$ cat config.mk
export PLATFORM = ihp-sg13g2
export DESIGN_NAME = iq_tone_gen_flat
export DESIGN_NICKNAME = d
export VERILOG_FILES = /design/src/rtl/iq_tone_gen_if.sv /design/src/rtl/iq_tone_gen.sv /design/src/flat_wrapper.sv
export SDC_FILE = /design/constraint.sdc
export NUM_CORES = 1
export LEC_CHECK = 0
export ABC_AREA = 1
export BUFFER_PORTS_ARGS = -buffer_cell sg13g2_buf_2
export CAP_MARGIN = 30
export CORE_MARGIN = 24
export CORE_UTILIZATION = 40
export CTS_BUF_LIST = sg13g2_buf_2 sg13g2_buf_4 sg13g2_buf_8
export CTS_CLUSTER_SIZE = 4
export DETAILED_ROUTE_END_ITERATION = 12
export PLACE_DENSITY = 0.61
export SLEW_MARGIN = 20
export SYNTH_ARGS = -nofsm -noshare
export SYNTH_HDL_FRONTEND = slang
export SYNTH_SLANG_ARGS = --single-unit
$ cat constraint.sdc
create_clock -name clk -period 7.3 [get_ports clk]
set_input_delay 1.46 -clock clk [delete_from_list [all_inputs] [get_ports clk]]
set_output_delay 1.46 -clock clk [all_outputs]
set_load 0.02 [all_outputs]
$ cat src/rtl/iq_tone_gen_if.sv
// Control and sample bus of the IQ test-tone transmitter.
// The MCU/start FSM (or a testbench) drives it through master; the generator uses slave.
interface iq_tone_gen_if;
    logic               start;
    logic               stop;
    logic [15:0]        burst_len;
    logic [3:0]         phase_step;
    logic [3:0]         div;
    logic signed [12:0] Gr_inj;
    logic signed [12:0] Gj_inj;
    logic [3:0]         Ix;
    logic [3:0]         Qx;
    logic               valid;
    logic               busy;
    logic               done;

    modport master (
        output start, stop, burst_len, phase_step, div, Gr_inj, Gj_inj,
        input  Ix, Qx, valid, busy, done
    );

    modport slave (
        input  start, stop, burst_len, phase_step, div, Gr_inj, Gj_inj,
        output Ix, Qx, valid, busy, done
    );
endinterface

$ cat src/rtl/iq_tone_gen.sv
// Quadrature tone burst generator with injected W-style gain/phase imbalance,
// producing 4-bit offset-binary Ix/Qx like the ADC front end.
module iq_tone_gen (
    input  logic         clk,
    input  logic         RESET,
    iq_tone_gen_if.slave bus
);

    typedef enum logic [1:0] {IDLE, RUN, DRAIN} state_e;

    state_e             state_q, state_d;

    logic [15:0]        cfgLen_q;
    logic [3:0]         cfgStep_q;
    logic [3:0]         cfgDiv_q;
    logic signed [12:0] cfgGr_q;
    logic signed [12:0] cfgGj_q;

    logic [3:0]         phase_q;
    logic [15:0]        sampleCount_q;
    logic [3:0]         divCount_q;

    logic signed [3:0]  stage1I_q;
    logic signed [3:0]  stage1Q_q;
    logic               stage1Valid_q;
    logic               stage1Last_q;

    logic [3:0]         outI_q;
    logic [3:0]         outQ_q;
    logic               outValid_q;
    logic               outDone_q;

    logic               accept;
    logic               abort;
    logic               tick;
    logic               lastTick;

    logic signed [17:0] iWide, qWide, grWide, gjWide;
    logic signed [17:0] accI, accQ;
    logic signed [9:0]  sumI, sumQ;

    function automatic logic signed [3:0] toneLut(input logic [3:0] k);
        logic signed [3:0] c;
        case (k)
            4'd0:    c = 4'sd7;
            4'd1:    c = 4'sd6;
            4'd2:    c = 4'sd5;
            4'd3:    c = 4'sd3;
            4'd4:    c = 4'sd0;
            4'd5:    c = -4'sd3;
            4'd6:    c = -4'sd5;
            4'd7:    c = -4'sd6;
            4'd8:    c = -4'sd7;
            4'd9:    c = -4'sd6;
            4'd10:   c = -4'sd5;
            4'd11:   c = -4'sd3;
            4'd12:   c = 4'sd0;
            4'd13:   c = 4'sd3;
            4'd14:   c = 4'sd5;
            default: c = 4'sd6;
        endcase
        return c;
    endfunction

    function automatic logic [3:0] toOffsetBinary(input logic signed [9:0] v);
        logic [3:0] s;
        if (v > 10'sd7) begin
            s = 4'b0111;
        end else if (v < -10'sd8) begin
            s = 4'b1000;
        end else begin
            s = v[3:0];
        end
        return {~s[3], s[2:0]};
    endfunction

    assign accept   = (state_q == IDLE) && bus.start && !bus.stop;
    assign abort    = (state_q != IDLE) && bus.stop;
    assign tick     = (state_q == RUN) && (divCount_q == 4'd0);
    // A zero burst length means continuous, so it never produces a last tick.
    assign lastTick = tick && (cfgLen_q != 16'd0) && ((sampleCount_q + 16'd1) == cfgLen_q);

    always_comb begin
        state_d = state_q;
        case (state_q)
            IDLE:    if (accept) state_d = RUN;
            RUN:     if (bus.stop) state_d = IDLE;
                     else if (lastTick) state_d = DRAIN;
            DRAIN:   if (bus.stop || !stage1Valid_q) state_d = IDLE;
            default: state_d = IDLE;
        endcase
    end

    // Products are kept at full precision before the floor shift by 9.
    always_comb begin
        iWide  = 18'(stage1I_q);
        qWide  = 18'(stage1Q_q);
        grWide = 18'(cfgGr_q);
        gjWide = 18'(cfgGj_q);
        accI   = grWide * iWide + gjWide * qWide;
        accQ   = gjWide * iWide - grWide * qWide;
        sumI   = 10'(iWide) + 10'(accI >>> 9);
        sumQ   = 10'(qWide) + 10'(accQ >>> 9);
    end

    always_ff @(posedge clk) begin
        if (RESET) begin
            state_q       <= IDLE;
            cfgLen_q      <= '0;
            cfgStep_q     <= '0;
            cfgDiv_q      <= '0;
            cfgGr_q       <= '0;
            cfgGj_q       <= '0;
            phase_q       <= '0;
            sampleCount_q <= '0;
            divCount_q    <= '0;
            stage1I_q     <= '0;
            stage1Q_q     <= '0;
            stage1Valid_q <= 1'b0;
            stage1Last_q  <= 1'b0;
            outI_q        <= 4'd8;
            outQ_q        <= 4'd8;
            outValid_q    <= 1'b0;
            outDone_q     <= 1'b0;
        end else begin
            state_q <= state_d;

            if (accept) begin
                cfgLen_q      <= bus.burst_len;
                cfgStep_q     <= bus.phase_step;
                cfgDiv_q      <= bus.div;
                cfgGr_q       <= bus.Gr_inj;
                cfgGj_q       <= bus.Gj_inj;
                phase_q       <= '0;
                sampleCount_q <= '0;
                divCount_q    <= '0;
            end else if (tick) begin
                phase_q       <= phase_q + cfgStep_q;
                sampleCount_q <= sampleCount_q + 16'd1;
                divCount_q    <= cfgDiv_q;
            end else if (state_q == RUN) begin
                divCount_q    <= divCount_q - 4'd1;
            end

            if (abort) begin
                stage1Valid_q <= 1'b0;
                stage1Last_q  <= 1'b0;
            end else begin
                stage1Valid_q <= tick;
                stage1Last_q  <= lastTick;
                if (tick) begin
                    stage1I_q <= toneLut(phase_q);
                    stage1Q_q <= toneLut(phase_q - 4'd4);
                end
            end

            // Outputs park at mid-scale whenever the generator goes idle.
            if (abort || (state_d == IDLE && !stage1Valid_q)) begin
                outI_q     <= 4'd8;
                outQ_q     <= 4'd8;
                outValid_q <= 1'b0;
                outDone_q  <= 1'b0;
            end else if (stage1Valid_q) begin
                outI_q     <= toOffsetBinary(sumI);
                outQ_q     <= toOffsetBinary(sumQ);
                outValid_q <= 1'b1;
                outDone_q  <= stage1Last_q;
            end else begin
                outValid_q <= 1'b0;
                outDone_q  <= 1'b0;
            end
        end
    end

    assign bus.Ix    = outI_q;
    assign bus.Qx    = outQ_q;
    assign bus.valid = outValid_q;
    assign bus.done  = outDone_q;
    assign bus.busy  = (state_q != IDLE);

endmodule

$ cat src/flat_wrapper.sv
// flat-port wrapper written by rule: the top's interface ports become plain ports
module iq_tone_gen_flat 
  (clk, RESET, bus_start, bus_stop, bus_burst_len, bus_phase_step, bus_div, bus_Gr_inj, bus_Gj_inj, bus_Ix, bus_Qx, bus_valid, bus_busy, bus_done);
  iq_tone_gen_if bus_i ();
  input  logic clk;
  input  logic RESET;
  input wire logic [$bits(bus_i.start)-1:0] bus_start;
  input wire logic [$bits(bus_i.stop)-1:0] bus_stop;
  input wire logic [$bits(bus_i.burst_len)-1:0] bus_burst_len;
  input wire logic [$bits(bus_i.phase_step)-1:0] bus_phase_step;
  input wire logic [$bits(bus_i.div)-1:0] bus_div;
  input wire logic [$bits(bus_i.Gr_inj)-1:0] bus_Gr_inj;
  input wire logic [$bits(bus_i.Gj_inj)-1:0] bus_Gj_inj;
  output wire logic [$bits(bus_i.Ix)-1:0] bus_Ix;
  output wire logic [$bits(bus_i.Qx)-1:0] bus_Qx;
  output wire logic [$bits(bus_i.valid)-1:0] bus_valid;
  output wire logic [$bits(bus_i.busy)-1:0] bus_busy;
  output wire logic [$bits(bus_i.done)-1:0] bus_done;
  assign bus_i.start = bus_start;
  assign bus_i.stop = bus_stop;
  assign bus_i.burst_len = bus_burst_len;
  assign bus_i.phase_step = bus_phase_step;
  assign bus_i.div = bus_div;
  assign bus_i.Gr_inj = bus_Gr_inj;
  assign bus_i.Gj_inj = bus_Gj_inj;
  assign bus_Ix = bus_i.Ix;
  assign bus_Qx = bus_i.Qx;
  assign bus_valid = bus_i.valid;
  assign bus_busy = bus_i.busy;
  assign bus_done = bus_i.done;
  iq_tone_gen u_core (.clk(clk), .RESET(RESET), .bus(bus_i));
endmodule
### Word level (Yosys, flattened, before mapping)

Memory sizes are Yosys's and may differ from the RTL's. A register that Yosys moved wholly into a read port is not among the register bits.
Cells that the tools add are included.

| cells by class | value |
|---|---|
| $add $sub $neg | 8 |
| multipliers | 4 |
| magnitude comparators | 4 |
| equal/unequal tests | 3 |
| muxes and demuxes | 18 |
| bitwise operators | 4 |
| reduce and logical (&&, ||, !) cells | 22 |

Operators by type and width:

| cell | number |
|---|---|
| $mul 13x4->17 | 4 |
| $mux 4 | 12 |
| $add 4x9->10 | 2 |
| $gt 10x4->1 const B | 2 |
| $lt 10x4->1 const B | 2 |
| $add 17x17->18 | 1 |
| $sub 17x17->18 | 1 |
| $add 16x1->16 const B | 1 |
| $eq 16x16->1 | 1 |
| $reduce_bool 16->1 | 1 |
| $mux 2 | 4 |
| $logic_and 1x1->1 | 7 |
| $pmux 2 s3 | 1 |
| $reduce_or 2->1 | 3 |
| $add 4x4->4 | 1 |
| $logic_not 2->1 | 2 |
| $logic_not 4->1 | 1 |
| $not 1->1 | 4 |
| $reduce_bool 2->1 | 2 |
| $sub 4x1->4 const B | 1 |
| $sub 4x3->4 const B | 1 |
| $reduce_or 3->1 | 1 |
| $eq 2x1->1 const B | 1 |
| $eq 2x2->1 const B | 1 |
| other kinds (4) | 6 |

| word-level totals | value |
|---|---|
| register bits after elaboration | 88 |
| memory bits (read-only) | 128 |
| input bits | 54 |
| logic and storage cells | 80 |
| memories kept | 2 |

Memory list:

| memory | words | bits a word | read ports | clocked after Yosys merged registers in | write ports | line | RTL |
|---|---|---|---|---|---|---|---|
| (name not given) | 16 | 4 | 1 | 1 | 0 | iq_tone_gen.sv:44 | `case (k)` |
| (name not given) | 16 | 4 | 1 | 1 | 0 | iq_tone_gen.sv:44 |  |

### Depth between registers and ports, before layout

| depth | value |
|---|---|
| depth after elaboration | 13 |
| depth in mapped cells | 44 |
| gate-level depth less buffers | 42 |

### Worst setup path before layout

OpenSTA, ideal clock, no wires.

| timing | value |
|---|---|
| path kind | register -> register |
| from | register u_core.stage1Q_q[2] |
| to | register u_core.outI_q[0] (netlist: u_core.bus.Ix[0]) |
| library setup time | 0.124 ns |
| arrival time | 2.917 ns |
| data required time | 7.176 ns |
| setup slack | 4.259 ns |
| cell stages (with the launch flop) | 33 |
| period minus slack after synthesis | 3.041 ns |
| path through | dfrbpq_1 buf_16 buf_16 buf_8 nand2_2 xnor2_1 inv_1 a21oi_1 xnor2_1 xor2_1 xor2_1 xor2_1 xnor2_1 xor2_1 or2_1 and2_1 buf_2 nand3_1 nand2_2 nand2_2 nand2_1 nand2_2 nand2_2 xnor2_1 nand3_1 nand2_2 nand3_1 nand2_2 nand2_1 nand2_1 a21oi_2 nor2_2 a21oi_2 |

| on the way | value |
|---|---|
| cells in the longest elaborated chain, start to end | 9 |
| elaborated cells on any way between the ends | 10 |
| classes of those cells | add/sub: 2; mul: 1; order compare: 2; mux: 5 |

RTL lines:

| item | line | RTL |
|---|---|---|
| from (decl) | iq_tone_gen.sv:24 | `logic signed [3:0] stage1Q_q;` |
| $mul 13x4->17 (*) | iq_tone_gen.sv:100 | `accI = grWide * iWide + gjWide * qWide;` |
| $add 17x17->18 (*) | iq_tone_gen.sv:100 |  |
| $add 4x9->10 (*) | iq_tone_gen.sv:102 | `sumI = 10'(iWide) + 10'(accI >>> 9);` |
| $lt 10x4->1 | iq_tone_gen.sv:69 | `end else if (v < -10'sd8) begin` |
| $mux 4 | iq_tone_gen.sv:69 |  |
| $mux 4 (*) | iq_tone_gen.sv:67 | `if (v > 10'sd7) begin` |
| $mux 4 (*) | iq_tone_gen.sv:163 | `end else if (stage1Valid_q) begin` |
| $mux 4 (*) | iq_tone_gen.sv:158 | `if (abort \|\| (state_d == IDLE && !stage1Valid_q)) begin` |
| $mux 4 (*) | iq_tone_gen.sv:107 | `if (RESET) begin` |
| to (signal assigned) | iq_tone_gen.sv:164 | `outI_q <= toOffsetBinary(sumI);` |
| to (decl) | iq_tone_gen.sv:28 | `logic [3:0] outI_q;` |

Every way passes the cells marked *; elsewhere a longest branch is shown, timed or not. The select of a mux whose other input is x is not followed.
A chain may end at the register's enable or synchronous reset.

### Worst setup path in the final report

| timing | value |
|---|---|
| from | register u_core.stage1I_q[2] |
| to | register u_core.outQ_q[1] (netlist: u_core.bus.Qx[1]) |

| on the way | value |
|---|---|
| cells in the longest elaborated chain, start to end | 9 |
| elaborated cells on any way between the ends | 10 |
| classes of those cells | add/sub: 2; mul: 1; order compare: 2; mux: 5 |

RTL lines:

| item | line | RTL |
|---|---|---|
| from (decl) | iq_tone_gen.sv:23 | `logic signed [3:0] stage1I_q;` |
| $mul 13x4->17 (*) | iq_tone_gen.sv:101 | `accQ = gjWide * iWide - grWide * qWide;` |
| $sub 17x17->18 (*) | iq_tone_gen.sv:101 |  |
| $add 4x9->10 (*) | iq_tone_gen.sv:103 | `sumQ = 10'(qWide) + 10'(accQ >>> 9);` |
| $lt 10x4->1 | iq_tone_gen.sv:69 |  |
| $mux 4 | iq_tone_gen.sv:69 |  |
| $mux 4 (*) | iq_tone_gen.sv:67 |  |
| $mux 4 (*) | iq_tone_gen.sv:163 |  |
| $mux 4 (*) | iq_tone_gen.sv:158 |  |
| $mux 4 (*) | iq_tone_gen.sv:107 |  |
| to (signal assigned) | iq_tone_gen.sv:165 | `outQ_q <= toOffsetBinary(sumQ);` |
| to (decl) | iq_tone_gen.sv:29 | `logic [3:0] outQ_q;` |

Marks and branches as above.

==> insert_results.sql <==
INSERT INTO impl_metrics (metric_group, metric, value, unit) VALUES
('routing', 'drc', '0', ''),
('worst_hold_path', 'timing.hold.worst_path_depth', '1', ''),
('run_status', 'failed_checks', 'max-fanout violations', ''),
('logic_synthesis', 'sequential_to_total_area_share_from_yosys_stat', '19.1', '%'),
('routing', 'wl_metal2', '26100', 'um'),
('flow_run', 'max-cap-violations', '0', ''),
('clock_network', 'insertion_delay', '0.25', 'ns'),
('sta', 'max_freq', '263', 'MHz'),
('logic_synthesis', 'flip_flop_and_latch_count_after_synthesis', '96', ''),
('grt', 'grt_overflow', '0', ''),
('final_layout', 'insertedDiodeCount', '0', ''),
('routing', 'wl_per_cell', '20.6', 'um'),
('placed_design', 'gp_congestion', '0.489', ''),
('worst_setup_path', 'cp_common_cell', 'sg13g2_nand2_2', ''),
('placed_design', 'port_buffers', '64', ''),
('logic_synthesis', 'yosysTopAreaCell', 'sg13g2_dfrbpq_1', ''),
('worst_setup_path', 'cp_slowest_cell', 'sg13g2_dfrbpq_1', ''),
('routing', 'drt-initial-drc-count', '586', ''),
('run_status', 'status', 'finished, violations left', ''),
('worst_hold_path', 'worstHoldPathType', 'register to register', ''),
('final_layout', 'nNetsFinal', '2392', ''),
('final_layout', 'num-fill-cells', '3936', ''),
('die', 'nWellTaps', '0', ''),
('grt', 'groute.usage.overall', '7.19', '%'),
('routing', 'vias', '12900', ''),
('logic_synthesis', 'postSynthCellCount', '2167', ''),
('grt', 'number_of_antenna_violations_at_the_first_check_in_global_routing', '0', ''),
('die', 'top_level_ports', '65', ''),
('sta', 'timing.final.max_slew_violations', '0', ''),
('die', 'rows', '64', ''),
('logic_synthesis', 'syn_area', '24600', 'sq um'),
('final_layout', 'flow.area_growth_from_synthesis', '3.84', '%'),
('placed_design', 'placement.setup.worst_slack', '3.52', 'ns'),
('sta', 'finClkSkew', '0.0192', 'ns'),
('sta', 'holdWs', '0.276', 'ns'),
('clock_network', 'cts_tree', 'built', ''),
('sta', 'drv_fanout', '1', ''),
('routing', 'drt_pre_antenna_iters', '8', ''),
('sta', 'worst_slew_pin_slew', '0.366', 'ns'),
('routing', 'wl_metal4', '1570', 'um'),
('sta', 'timing.setup.tns', '0', 'ns'),
('sta', 'rsz0062_at_grt', 'no', ''),
('clock_network', 'numClockSinks', '96', ''),
('clock_network', 'cts_made_buffers', '17', ''),
('logic_synthesis', 'yosys_warnings', '1', ''),
('clock_network', 'cts_root_buffer', 'sg13g2_buf_8', ''),
('worst_setup_path', 'timing.critical_path.from_type', 'register', ''),
('routing', 'viasPerCell', '5.52', ''),
('grt', 'grt_max_degree', '17', ''),
('die', 'floorplan.core_area', '59900', 'sq um'),
('routing', 'wl', '48100', 'um'),
('grt', 'grt_pass1_vias', '12800', ''),
('placed_design', 'post_dp_cell_area', '25200', 'sq um'),
('sta', 'final.min_clock_period', '3.81', 'ns'),
('final_layout', 'drive_gt1_share', '8.39', '%'),
('clock_network', 'ctsHoldBuffers', '0', ''),
('clock_network', 'clkTransAtPathRegs', '0.03', 'ns'),
('worst_setup_path', 'reg2regPathDepth', '35', ''),
('clock_network', 'post-cts-setup-buffers', '0', ''),
('worst_setup_path', 'criticalPathCategory', 'register to register', ''),
('routing', 'postRouteAntennaNets', '0', ''),
('worst_setup_path', 'crit_path_max_fanout', '8', ''),
('sta', 'relSlewSlack', '85.4', '%'),
('die', 'die_height', '296', 'um'),
('placed_design', 'hpwl_after_detailed_placement', '40500', 'um'),
('die', 'design.die.area', '87700', 'sq um'),
('routing', 'metal3_wirelength', '20400', 'um'),
('die', 'die_span_in_x', '296', 'um'),
('power_and_ir_drop', 'total_leakage_power', '2220', 'nW'),
('final_layout', 'design_area', '25600', 'sq um'),
('grt', 'grt_pass1_wl', '77000', 'um');
## sequential cells by signal (all words and copies together) (netlist names), 2 cells and up
name,cells
u_core.stage1Q_q,4
u_core.divCount_q,4
u_core.state_q,2
u_core.bus.Ix,4
u_core.phase_q,4
u_core.cfgStep_q,4
u_core.sampleCount_q,16
u_core.bus.Qx,4
u_core.cfgGj_q,13
u_core.stage1I_q,4
u_core.cfgGr_q,13
u_core.cfgDiv_q,4
u_core.cfgLen_q,16
## per-layer routing
layer	track usage (%)	share of wire, %	vias to the layer above
Metal1	-	-	7087
Metal2	18.1	54	5570
Metal3	11.3	42	227
Metal4	0.126	3.3	0
Metal5	0	0	-
## logic make-up after synthesis
kind of cell,Yosys count,synth area share [%]
simple gates,961,32.1
compound gates,394,15.6
xor+xnor,375,22.1
buf+inv,340,11.1
flops,96,19.1
other cells,1,0.0295
## critical path: cells and delay by family, from the launching register on
family / cells / cell delay, ns
AOI/OAI and AO/OA: 1 / 0.07
buffers and inverters: 3 / 0.48
xor gates and xnor gates: 7 / 1.06
DFF: 1 / 0.25
and+or+nand+nor: 24 / 1.82
## Yosys cell counts, drive strengths merged
cell and instances:
xnor2 249, and2 30, dfrbpq 96, nor2b 75, a221oi 2, nor3 31, o21ai 134, a22oi 10
nand4 9, a21oi 207, buf 101, a21o 41, nand3 85, nand2b 43, xor2 126, nand2 499
and3 2, tiehi 1, nor4 4, or2 11, inv 239, nand3b 4, and4 1, nor2 167
## layout make-up
type                            count  area [sq um]  share of cell area, %
Multi-Input combinational cell   1730         17200                   67.2
Sequential cell                    96          4700                   18.4
Inverter                          239          1330                   5.21
Timing Repair Buffer              158          1260                   4.94
Tie cell                           96           697                   2.72
Clock buffer                       17           401                   1.57
## final timing paths
kind                                           from                to  slack (ns)
worst max-delay path            u_core.stage1I_q[2]  u_core.bus.Qx[1]        3.49
worst min-delay path            u_core.stage1Last_q   u_core.bus.done        0.28
worst max register to register  u_core.stage1I_q[2]  u_core.bus.Qx[1]        3.49
worst min register to register  u_core.stage1Last_q   u_core.bus.done        0.28
## metrics by stage
stage	cells	power, mW	utilization (%)
final	2336	1.87	42.7
after global routing	2336	2.00	42.7
after CTS	2336	1.89	42.7
after detailed placement	2319	1.56	42.0
after global placement	2319	1.55	42.0
after floorplan	2262	1.44	-
## placed cells by master (no fill, tap or decap)
cell type,netlist,layout
sg13g2_nor2_1,154,154
sg13g2_buf_2,18,64
sg13g2_buf_1,44,94
sg13g2_and3_1,2,2
sg13g2_a21oi_1,191,191
sg13g2_nor2_2,13,13
sg13g2_nor2b_1,71,71
sg13g2_nand2_2,66,66
sg13g2_dfrbpq_1,96,96
sg13g2_inv_2,8,8
sg13g2_inv_8,1,1
sg13g2_a21o_1,41,41
sg13g2_nor3_2,1,1
sg13g2_inv_1,229,229
sg13g2_nand4_1,9,9
sg13g2_nand2_1,433,433
sg13g2_and4_1,1,1
sg13g2_buf_8,26,17
sg13g2_or2_1,11,11
sg13g2_xnor2_1,249,249
sg13g2_o21ai_1,134,134
sg13g2_a221oi_1,2,2
sg13g2_nor2b_2,4,4
sg13g2_nand3_1,85,85
sg13g2_and2_1,30,30
sg13g2_nand3b_1,4,4
sg13g2_a22oi_1,10,10
sg13g2_inv_4,1,1
sg13g2_nor4_1,4,4
sg13g2_tiehi,1,96
sg13g2_nor3_1,30,30
sg13g2_a21oi_2,16,16
sg13g2_xor2_1,126,126
sg13g2_nand2b_2,5,5
sg13g2_nand2b_1,38,38
## where the power goes
| part | internal [mW] | total, mW | switching (mW) |
|---|---|---|---|
| logic | 0.318 | 0.792 | 0.474 |
| clock network | 0.170 | 0.315 | 0.144 |
| registers | 0.745 | 0.766 | 0.0207 |
No activity file was read; power rests on OpenSTA's default activity.
